### src/rtl/fix_rx_pkg.sv
// Shared receive-side FIX definitions: parser states, error codes and ASCII constants.
package fix_rx_pkg;

  typedef enum logic [2:0] {
    IDLE,
    SKIP_BEGIN,
    TAG9,
    EQ9,
    DIGITS,
    BODY,
    DONE
  } state_e;

  localparam logic [2:0] ERR_NONE       = 3'd0;
  localparam logic [2:0] ERR_NO_TAG9    = 3'd1;
  localparam logic [2:0] ERR_BAD_DIGITS = 3'd2;
  localparam logic [2:0] ERR_TOO_MANY   = 3'd3;
  localparam logic [2:0] ERR_MISMATCH   = 3'd4;
  localparam logic [2:0] ERR_OVERRUN    = 3'd5;

  localparam logic [7:0] ASCII_SOH = 8'h01;
  localparam logic [7:0] ASCII_0   = 8'h30;
  localparam logic [7:0] ASCII_1   = 8'h31;
  localparam logic [7:0] ASCII_9   = 8'h39;
  localparam logic [7:0] ASCII_EQ  = 8'h3D;

endpackage

### src/rtl/ascii_dec_accum.sv
// ASCII-decimal accumulator: validates digits, builds value*10+d and tracks the digit count.
module ascii_dec_accum
  import fix_rx_pkg::*;
#(
  parameter int LEN_WIDTH  = 20,
  parameter int MAX_DIGITS = 6
) (
  input  logic                 clk,
  input  logic                 rst,
  input  logic                 clr_i,
  input  logic                 en_i,
  input  logic [7:0]           byte_i,
  output logic [LEN_WIDTH-1:0] value_o,
  output logic [3:0]           count_o,
  output logic                 is_digit_o,
  output logic                 full_o
);

  logic [LEN_WIDTH-1:0] value_q, value_d;
  logic [3:0]           count_q, count_d;
  logic [7:0]           digit;

  assign digit      = byte_i - ASCII_0;
  assign is_digit_o = (byte_i >= ASCII_0) && (byte_i <= ASCII_9);
  assign full_o     = (count_q == 4'(MAX_DIGITS));
  assign value_o    = value_q;
  assign count_o    = count_q;

  always_comb begin
    value_d = value_q;
    count_d = count_q;
    if (clr_i) begin
      value_d = '0;
      count_d = '0;
    end else if (en_i) begin
      // x10 as two shifts; wraps at LEN_WIDTH
      value_d = (value_q << 3) + (value_q << 1) + LEN_WIDTH'(digit);
      count_d = count_q + 4'd1;
    end
  end

  always_ff @(posedge clk) begin
    if (rst) begin
      value_q <= '0;
      count_q <= '0;
    end else begin
      value_q <= value_d;
      count_q <= count_d;
    end
  end

endmodule

### config.mk
export PLATFORM = ihp-sg13g2
export DESIGN_NAME = ascii_dec_accum
export DESIGN_NICKNAME = d
export VERILOG_FILES = /design/src/rtl/fix_rx_pkg.sv /design/src/rtl/ascii_dec_accum.sv
export SDC_FILE = /design/constraint.sdc
export NUM_CORES = 1
export LEC_CHECK = 0
export BUFFER_PORTS_ARGS = -buffer_cell sg13g2_buf_2
export CAP_MARGIN = 20
export CORE_ASPECT_RATIO = 0.9
export CORE_UTILIZATION = 62
export CTS_CLUSTER_DIAMETER = 50
export CTS_CLUSTER_SIZE = 5
export DETAILED_ROUTE_END_ITERATION = 8
export MAX_ROUTING_LAYER = Metal4
export PLACE_DENSITY = 0.9
export SLEW_MARGIN = 20
export SYNTH_ARGS = -nofsm -noshare
export SYNTH_HDL_FRONTEND = slang
export SYNTH_SLANG_ARGS = --single-unit
### constraint.sdc
create_clock -name clk -period 3.7 [get_ports clk]
set_input_delay 0.74 -clock clk [delete_from_list [all_inputs] [get_ports clk]]
set_output_delay 0.74 -clock clk [all_outputs]
set_load 0.01 [all_outputs]
# Yosys cells after proc, flatten, opt, wreduce, memory -nomap -nowiden
# Index checks and enable logic that the tools add are counted.
[totals]
regBits = 24
in_bits = 12
out_inout_bits = 26
word_cells = 11
[op_classes]
addsub = 4
order_cmp = 2
eq_ne = 1
n_reduce_logical = 2
[op_table]
columns = ["operator", "n"]
rows = [
  ["adder 20 bit", 1],
  ["adder 20 x 8 -> 20 bit", 1],
  ["greater-or-equal comparator 8 x 6 -> 1 bit (second input constant)", 1],
  ["less-or-equal comparator 8 x 6 -> 1 bit (second input constant)", 1],
  ["subtractor 8 x 6 -> 8 bit (second input constant)", 1],
  ["adder 4 x 1 -> 4 bit (second input constant)", 1],
  ["== test 4 x 3 -> 1 bit (second input constant)", 1],
  ["OR reduction 2 bit", 1],
  ["logical AND 1 bit", 1],
]

# Depth between registers and ports, before layout
# Gate-level depths: netlist of run 1.
[depth]
word_depth = 2
depth_mapped = 16
ltp_nobuf = 13

# Worst setup path after synthesis of run 1
# Ideal clock, no wire load.
[synth_timing]
path_type = "input -> register"
start = "input port byte_i[2]"
end = "register value_q[18] (netlist: value_o[18])"
setup_time_ns = 0.122
t_arrival_ns = 2.652
required_ns = 3.578
setup_slack_ns = 0.925
cell_stages = 15
n_path_buf = 2
path_cell_list = "buf_8 -> o21ai_1 -> a21o_1 -> buf_2 -> and4_1 -> or3_1 -> a221oi_1 -> nor4_1 -> o21ai_1 -> a221oi_1 -> a22oi_1 -> or4_1 -> a221oi_1 -> xnor2_1 -> o21ai_1"
[synth_via]
elab_chain_cells = 2
[synth_rtl]
columns = ["element", "line", "rtl"]
rows = [
  ["start, declared", "ascii_dec_accum.sv:12", "input logic [7:0] byte_i,"],
  ["subtractor 8 x 6 -> 8 bit", "ascii_dec_accum.sv:23", "assign digit = byte_i - ASCII_0;"],
  ["adder 20 x 8 -> 20 bit", "ascii_dec_accum.sv:37", "value_d = (value_q << 3) + (value_q << 1) + LEN_WIDTH'(digit);"],
  ["end signal, assigned", "ascii_dec_accum.sv:47", "value_q <= value_d;"],
  ["end, declared", "ascii_dec_accum.sv:19", "logic [LEN_WIDTH-1:0] value_q, value_d;"],
]
# No other way between the ends.
# A chain may end at the register's enable or synchronous reset.

# Final worst setup path of run 1
[layout_timing]
start = "input port byte_i[1]"
end = "register value_q[18] (netlist: value_o[18])"
# The elaborated chain is that of the path after synthesis.

==> impl_metrics.env, run 1 <==
export IMPL_yosysWarnings=1
export IMPL_wl_metal4_um=788
export IMPL_grt_pass1_vias=3195
export IMPL_endpoint_kind="flip-flop"
export IMPL_holdCritPathClass="flip-flop to flip-flop"
export IMPL_synth_comb_area_leader="simple AND/OR/NAND/NOR gates"
export IMPL_syn_inst=471
export IMPL_fin_ws_ns=0.7478
export IMPL_multi_input_area_mm2=0.003901
export IMPL_fillCellCount=441
export IMPL_p_int_mw=0.4664
export IMPL_synthMuxAreaShare=0.03250
export IMPL_slew_limit_headroom=0.9014
export IMPL_synth_xor_area_frac=0.1519
export IMPL_synth_ff_latch_count=24
export IMPL_cts_root_buf="buf_4"
export IMPL_p_per_area_mw_per_mm2=102.5
export IMPL_slew_viol_final=0
export IMPL_synth_compound_area_share=0.2104
export IMPL_firstDrtPassIters=5
export IMPL_layout_nets=548
export IMPL_seq_area_mm2=0.001176
export IMPL_io_pins=38
export IMPL_ir_worst_vdd_uv=1420
export IMPL_p_comb_frac=0.235
export IMPL_die_w_um=135.5
export IMPL_final_common_cell="nor2_1"
export IMPL_fin_area_mm2=0.006055
export IMPL_cts_tree="built"
export IMPL_setup_worst_path_class="primary input to flip-flop"
export IMPL_reg2reg_slack_ns=1.07
export IMPL_vias_per_cell=6.331
export IMPL_num_antenna_cells=0
export IMPL_hold_viol_final=0
export IMPL_clockBufferDepth=2
export IMPL_fin_tns_setup_ns=0
export IMPL_setup_viol=0
export IMPL_drv_fanout=0
export IMPL_overflow=0
export IMPL_core_mm2=0.008680
export IMPL_die_y_um=125.5
export IMPL_cts_hold_buf=0
export IMPL_tapCellCount=0
export IMPL_antenna_found_initial=0
export IMPL_clk_pin_slew_worst_paths_ns=0.05
export IMPL_pwr_share_seq=0.588
export IMPL_arrival_ns=3.03
export IMPL_p_sw_frac=0.2484
export IMPL_drt_iter0_drc=271
export IMPL_cp_start_kind="primary input"
export IMPL_cts_setup_buffers=0
export IMPL_clock_latency_ns=0.20
export IMPL_min_period_ns=2.952
export IMPL_final_cell_mix="nor2_1, nand2_1, a21oi_1"
export IMPL_grt_util_all_layers=0.1257
export IMPL_wirelength_um=11110
export IMPL_numCtsBuffers=5
export IMPL_worst_pin_slew_ns=0.2473
export IMPL_yosys_area_share_simple=0.2970
export IMPL_dpl_cell_area_mm2=0.005982
export IMPL_grt_max_degree=9
export IMPL_route_vias_total=3381
export IMPL_ant_nets=0
export IMPL_dp_hpwl_um=9005
export IMPL_power_switching_mw=0.1543
export IMPL_port_buffers=37
export IMPL_gp_congestion=0.6230
export IMPL_skew_ns=0.008504
export IMPL_maxCapViolCount=0
export IMPL_outcome="complete, no violations"
export IMPL_drcViolationCount=0
export IMPL_start_util=0.6497
export IMPL_fin_crit_sh=0.7979
export IMPL_clock_sinks=24
export IMPL_synthToLayoutAreaGrowth_pct=7.368
export IMPL_timing_fmax_ghz=0.3387
export IMPL_avgSynthCellArea_um2=11.97
export IMPL_leakage_nw=192.2
export IMPL_r2r_cells=14
export IMPL_rsz0062_at_grt="no"
export IMPL_worstHoldPathCells=2
export IMPL_postLayoutCoreUtil=0.6975
export IMPL_layout_drive_gt1_share=0.08989
export IMPL_htreeDepth=2
export IMPL_drt_metal2_wl_um=5577
export IMPL_avgRoutedWirePerCell_um=20.80
export IMPL_syn_cell_area_mm2=0.005639
export IMPL_dieArea_mm2=0.01701
export IMPL_post_place_ws_ns=0.6038
export IMPL_grt_pass1_wl_um=18710
export IMPL_path_max_fanout=6
export IMPL_clkPwrFrac=0.177
export IMPL_critPathRequiredTime_ns=3.77
export IMPL_postCtsResizedCells=0
export IMPL_wl_metal3_um=4742
export IMPL_ys_seq_area_frac=0.2085
export IMPL_rows=23
export IMPL_synth_cell_type_count=35
synthesized netlist by cell type:
| cell | count | area (µm²) |
|---|---|---|
| nand2_1 | 52 | 377.4 |
| or2_2 | 1 | 10.89 |
| mux2_1 | 9 | 163.3 |
| or4_1 | 2 | 29.03 |
| a21o_1 | 7 | 88.91 |
| buf_1 | 24 | 174.2 |
| and2_1 | 7 | 63.50 |
| nor2b_1 | 15 | 136.1 |
| nor4_1 | 7 | 76.20 |
| xor2_1 | 19 | 275.8 |
| a221oi_1 | 10 | 145.2 |
| nor3_1 | 6 | 54.43 |
| a21oi_1 | 50 | 453.6 |
| nand3b_1 | 4 | 50.80 |
| mux2_2 | 1 | 19.96 |
| nor2_1 | 57 | 413.7 |
| nand2b_1 | 12 | 108.9 |
| and3_1 | 4 | 50.80 |
| buf_16 | 1 | 45.36 |
| a22oi_1 | 9 | 97.64 |
| buf_2 | 5 | 45.36 |
| a21oi_2 | 2 | 29.03 |
| nand4_1 | 5 | 54.43 |
| buf_4 | 9 | 130.6 |
| and4_1 | 2 | 29.03 |
| inv_1 | 18 | 97.98 |
| buf_8 | 2 | 47.17 |
| dfrbpq_1 | 24 | 1176 |
| xnor2_1 | 40 | 580.6 |
| tiehi | 1 | 7.258 |
| or2_1 | 4 | 36.29 |
| or3_1 | 3 | 38.10 |
| nand3_1 | 16 | 145.2 |
| inv_2 | 2 | 14.52 |
| o21ai_1 | 41 | 372.0 |
worst max-delay path, cell delays in order:
cell      delay, ns
buf_2          0.09
o21ai_1        0.22
a21o_1         0.23
a21oi_1        0.09
o21ai_1        0.17
a221oi_1       0.12
nor4_1         0.23
o21ai_1        0.12
a221oi_1       0.24
a22oi_1        0.15
or4_1          0.26
a221oi_1       0.19
xnor2_1        0.12
o21ai_1        0.08
logic make-up (layout without fill, tap and decap cells):
family	after synthesis	in the layout
xor+xnor	59	59
other cells	1	24
flops	24	24
simple gates	197	197
mux	10	10
buf+inv	61	101
compound gates	119	119
final timing paths:
| path | end | startpoint |
|---|---|---|
| worst max-delay path | value_o[18] | byte_i[1] |
| worst min register to register | value_o[18] | value_o[18] |
| worst min-delay path | value_o[18] | value_o[18] |
| worst max register to register | value_o[18] | value_o[6] |
through the flow:
| step | instances | hold slack (ns) | power (mW) |
|---|---|---|---|
| after floorplan | 494 | 0.3141 | 0.4831 |
| after global placement | 529 | 0.3289 | 0.5079 |
| after detailed placement | 529 | 0.3235 | 0.5130 |
| after CTS | 534 | 0.3382 | 0.6210 |
| after global routing | 534 | 0.3607 | 0.6495 |
| final | 534 | 0.3320 | 0.6209 |
power by group through the flow:
stage / Sequential (mW) / Clock, mW / Combinational, mW
final: 0.365 / 0.110 / 0.146
after global routing: 0.366 / 0.122 / 0.162
after CTS: 0.365 / 0.112 / 0.144
after detailed placement: 0.370 / 0 / 0.143
after global placement: 0.370 / 0 / 0.138
after floorplan: 0.367 / 0 / 0.116
metal layers:
metal | vias up | global-route usage | part of all wire
Metal5 | - | - | 0
Metal4 | 0 | 0.0002709 | 0.071
Metal3 | 157 | 0.1346 | 0.43
Metal2 | 1510 | 0.2397 | 0.50
Metal1 | 1714 | - | -
area by class of cell:
cell class                 count  area share
multi-input combinational    385      0.6443
sequential                    24      0.1942
timing repair buffer          76      0.1022
tie                           24     0.02877
inverter                      20     0.01858
clock buffer                   5     0.01199
state kept, by name, indices dropped and copies added (netlist names):
signal   count
value_o     20
count_o      4
Note: power is estimated with default switching activity, not from simulation.
==> inputs of run 2 (changes only) <==
- CORE_UTILIZATION: 62 -> 56
- PLACE_DENSITY: 0.9 -> 0.86
- clock period: 3.7 -> 2.6 ns (I/O delays scaled with it)
==> impl_metrics.env, run 2 (synthesis results as in run 1) <==
export IMPL_skew_ns=0.008092
export IMPL_grt_util_all_layers=0.1258
export IMPL_clock_latency_ns=0.20
export IMPL_setup_worst_path_class="primary input to flip-flop"
export IMPL_rr_endpoint="value_o[18]"
export IMPL_gp_congestion=0.6193
export IMPL_min_period_ns=2.859
export IMPL_endpoint_kind="flip-flop"
export IMPL_p_comb_frac=0.298
export IMPL_p_per_area_mw_per_mm2=137.0
export IMPL_power_switching_mw=0.2673
export IMPL_route_vias_total=4396
export IMPL_cp_start_kind="primary input"
export IMPL_dp_hpwl_um=10120
export IMPL_final_common_cell="buf_1"
export IMPL_avgRoutedWirePerCell_um=26.56
export IMPL_rsz0062_at_grt="yes"
export IMPL_arrival_ns=2.91
export IMPL_drcViolationCount=0
export IMPL_rows=24
export IMPL_critical_path_slowest_cell="or4_1"
export IMPL_ant_nets=0
export IMPL_grt_pass1_vias=3410
export IMPL_clock_sinks=24
export IMPL_final_cell_mix="buf_1, nor2_1, nand2_1"
export IMPL_rr_startpoint="value_o[4]"
export IMPL_start_util=0.5913
export IMPL_path_max_fanout=5
export IMPL_fin_tns_setup_ns=-0.5385
export IMPL_fin_area_mm2=0.007111
export IMPL_use_metal2=0.2407
export IMPL_busiest_layer="Metal2"
export IMPL_cts_hold_buf=0
export IMPL_violations="negative setup slack"
export IMPL_use_metal3=0.1313
export IMPL_pwr_share_seq=0.536
export IMPL_hold_viol_final=0
export IMPL_numCtsBuffers=5
export IMPL_layout_nets=664
export IMPL_overflow=0
export IMPL_gr_usage_metal4=0.003951
export IMPL_min_to="count_o[0]"
export IMPL_fin_ws_ns=-0.2593
export IMPL_outcome="finished, violations left"
export IMPL_setup_viol=4
export IMPL_fin_crit_sh=1.100
export IMPL_htreeDepth=2
export IMPL_path_cells="buf_8, xnor2_1, xnor2_1, buf_2, buf_1, nor4_2, buf_1, nor3_2, and3_1, o21ai_1, a21oi_2, buf_1, o21ai_1, a22oi_1, or4_1, a221oi_1, xnor2_1, o21ai_1"
export IMPL_critPathRequiredTime_ns=2.65
export IMPL_port_buffers=37
export IMPL_leakage_nw=207.2
export IMPL_min_from="count_o[0]"
export IMPL_antenna_found_initial=0
export IMPL_reg2reg_slack_ns=-0.08
export IMPL_timing_fmax_ghz=0.3497
export IMPL_layout_drive_gt1_share=0.1200
export IMPL_placedCellCount=578
export IMPL_p_int_mw=0.7065
export IMPL_drt_iter0_drc=484
export IMPL_dieArea_mm2=0.01833
export IMPL_slowest_delay_ns=0.23
export IMPL_holdCritPathClass="flip-flop to flip-flop"
export IMPL_r2r_cells=17
export IMPL_clockBufferDepth=2
export IMPL_drv_fanout=0
export IMPL_core_mm2=0.009536
export IMPL_grt_max_degree=9
export IMPL_p_sw_frac=0.2744
export IMPL_clk_pin_slew_worst_paths_ns=0.05
export IMPL_tapCellCount=0
export IMPL_clkPwrFrac=0.166
export IMPL_wirelength_um=17270
export IMPL_synthToLayoutAreaGrowth_pct=26.09
export IMPL_firstDrtPassIters=5
export IMPL_cts_tree="built"
export IMPL_maxCapViolCount=0
export IMPL_instances_no_fill=650
export IMPL_slew_limit_headroom=0.8970
export IMPL_die_y_um=130.2
export IMPL_fillCellCount=384
export IMPL_slew_viol_final=0
export IMPL_num_antenna_cells=0
export IMPL_vias_per_cell=6.763
export IMPL_cts_root_buf="buf_4"
export IMPL_die_w_um=140.8
export IMPL_ir_worst_vdd_uv=2446
export IMPL_worstHoldPathCells=2
export IMPL_dpl_cell_area_mm2=0.006361
export IMPL_grt_pass1_wl_um=20240
export IMPL_largest_register_ffs=20
export IMPL_worst_pin_slew_ns=0.2583
export IMPL_io_pins=38
-- run 2: cell type report --
cell class,instances,area [µm²],share of cell area
multi-input cells,385,3993,0.5616
repair buffers,192,1582,0.2225
flip-flops and latches,24,1176,0.1653
tie cells,24,174.2,0.02450
inverters,20,112.5,0.01582
clock buffers,5,72.58,0.01021
-- run 2: worst max-delay path: cells and delay by family --
| kind | cells | cell delay [ns] |
|---|---|---|
| compound gates | 6 | 0.98 |
| xor+xnor | 3 | 0.37 |
| buf+inv | 5 | 0.51 |
| simple gates | 4 | 0.51 |
-- run 2: power groups by stage --
stage | Sequential, mW | Clock [mW] | Combinational, mW
floorplan | 0.522 | 0 | 0.165
global placement | 0.528 | 0 | 0.216
detailed placement | 0.529 | 0 | 0.224
CTS | 0.522 | 0.152 | 0.226
global route | 0.524 | 0.168 | 0.310
finish | 0.522 | 0.161 | 0.290
-- run 2: how the worst max path moves through the flow --
stage                    from           to  slack, ns  cells past startpoint
floorplan           byte_i[2]  value_o[18]       0.05                     15
global placement    byte_i[5]  value_o[18]      -0.06                     14
detailed placement  byte_i[5]  value_o[18]      -0.28                     14
CTS                 byte_i[5]  value_o[18]      -0.01                     15
global route        byte_i[1]  value_o[18]      -0.34                     16
finish              byte_i[5]  value_o[18]      -0.26                     18
-- run 2: metal layers --
| layer | part of all wire | wire length (µm) |
|---|---|---|
| Metal5 | 0 | 0 |
| Metal4 | 0.17 | 2907 |
| Metal3 | 0.37 | 6346 |
| Metal2 | 0.46 | 8013 |
-- run 2: stage by stage --
| step | power, mW | setup WS [ns] | hold WS (ns) | utilization |
|---|---|---|---|---|
| global placement | 0.7439 | -0.06179 | 0.3244 | 0.6670 |
| global route | 1.002 | -0.3448 | 0.4002 | 0.7456 |
| finish | 0.9739 | -0.2593 | 0.3852 | 0.7456 |
| CTS | 0.8996 | -0.01188 | 0.3537 | 0.6766 |
| detailed placement | 0.7525 | -0.2776 | 0.3375 | 0.6670 |
| floorplan | 0.6874 | 0.04526 | 0.3141 | - |
-- run 2: what timing repair did --
item,CTS,global route
resized for setup,0,26
pin swaps,3,33
setup endpoints to repair,2,5
setup buffers,2,70
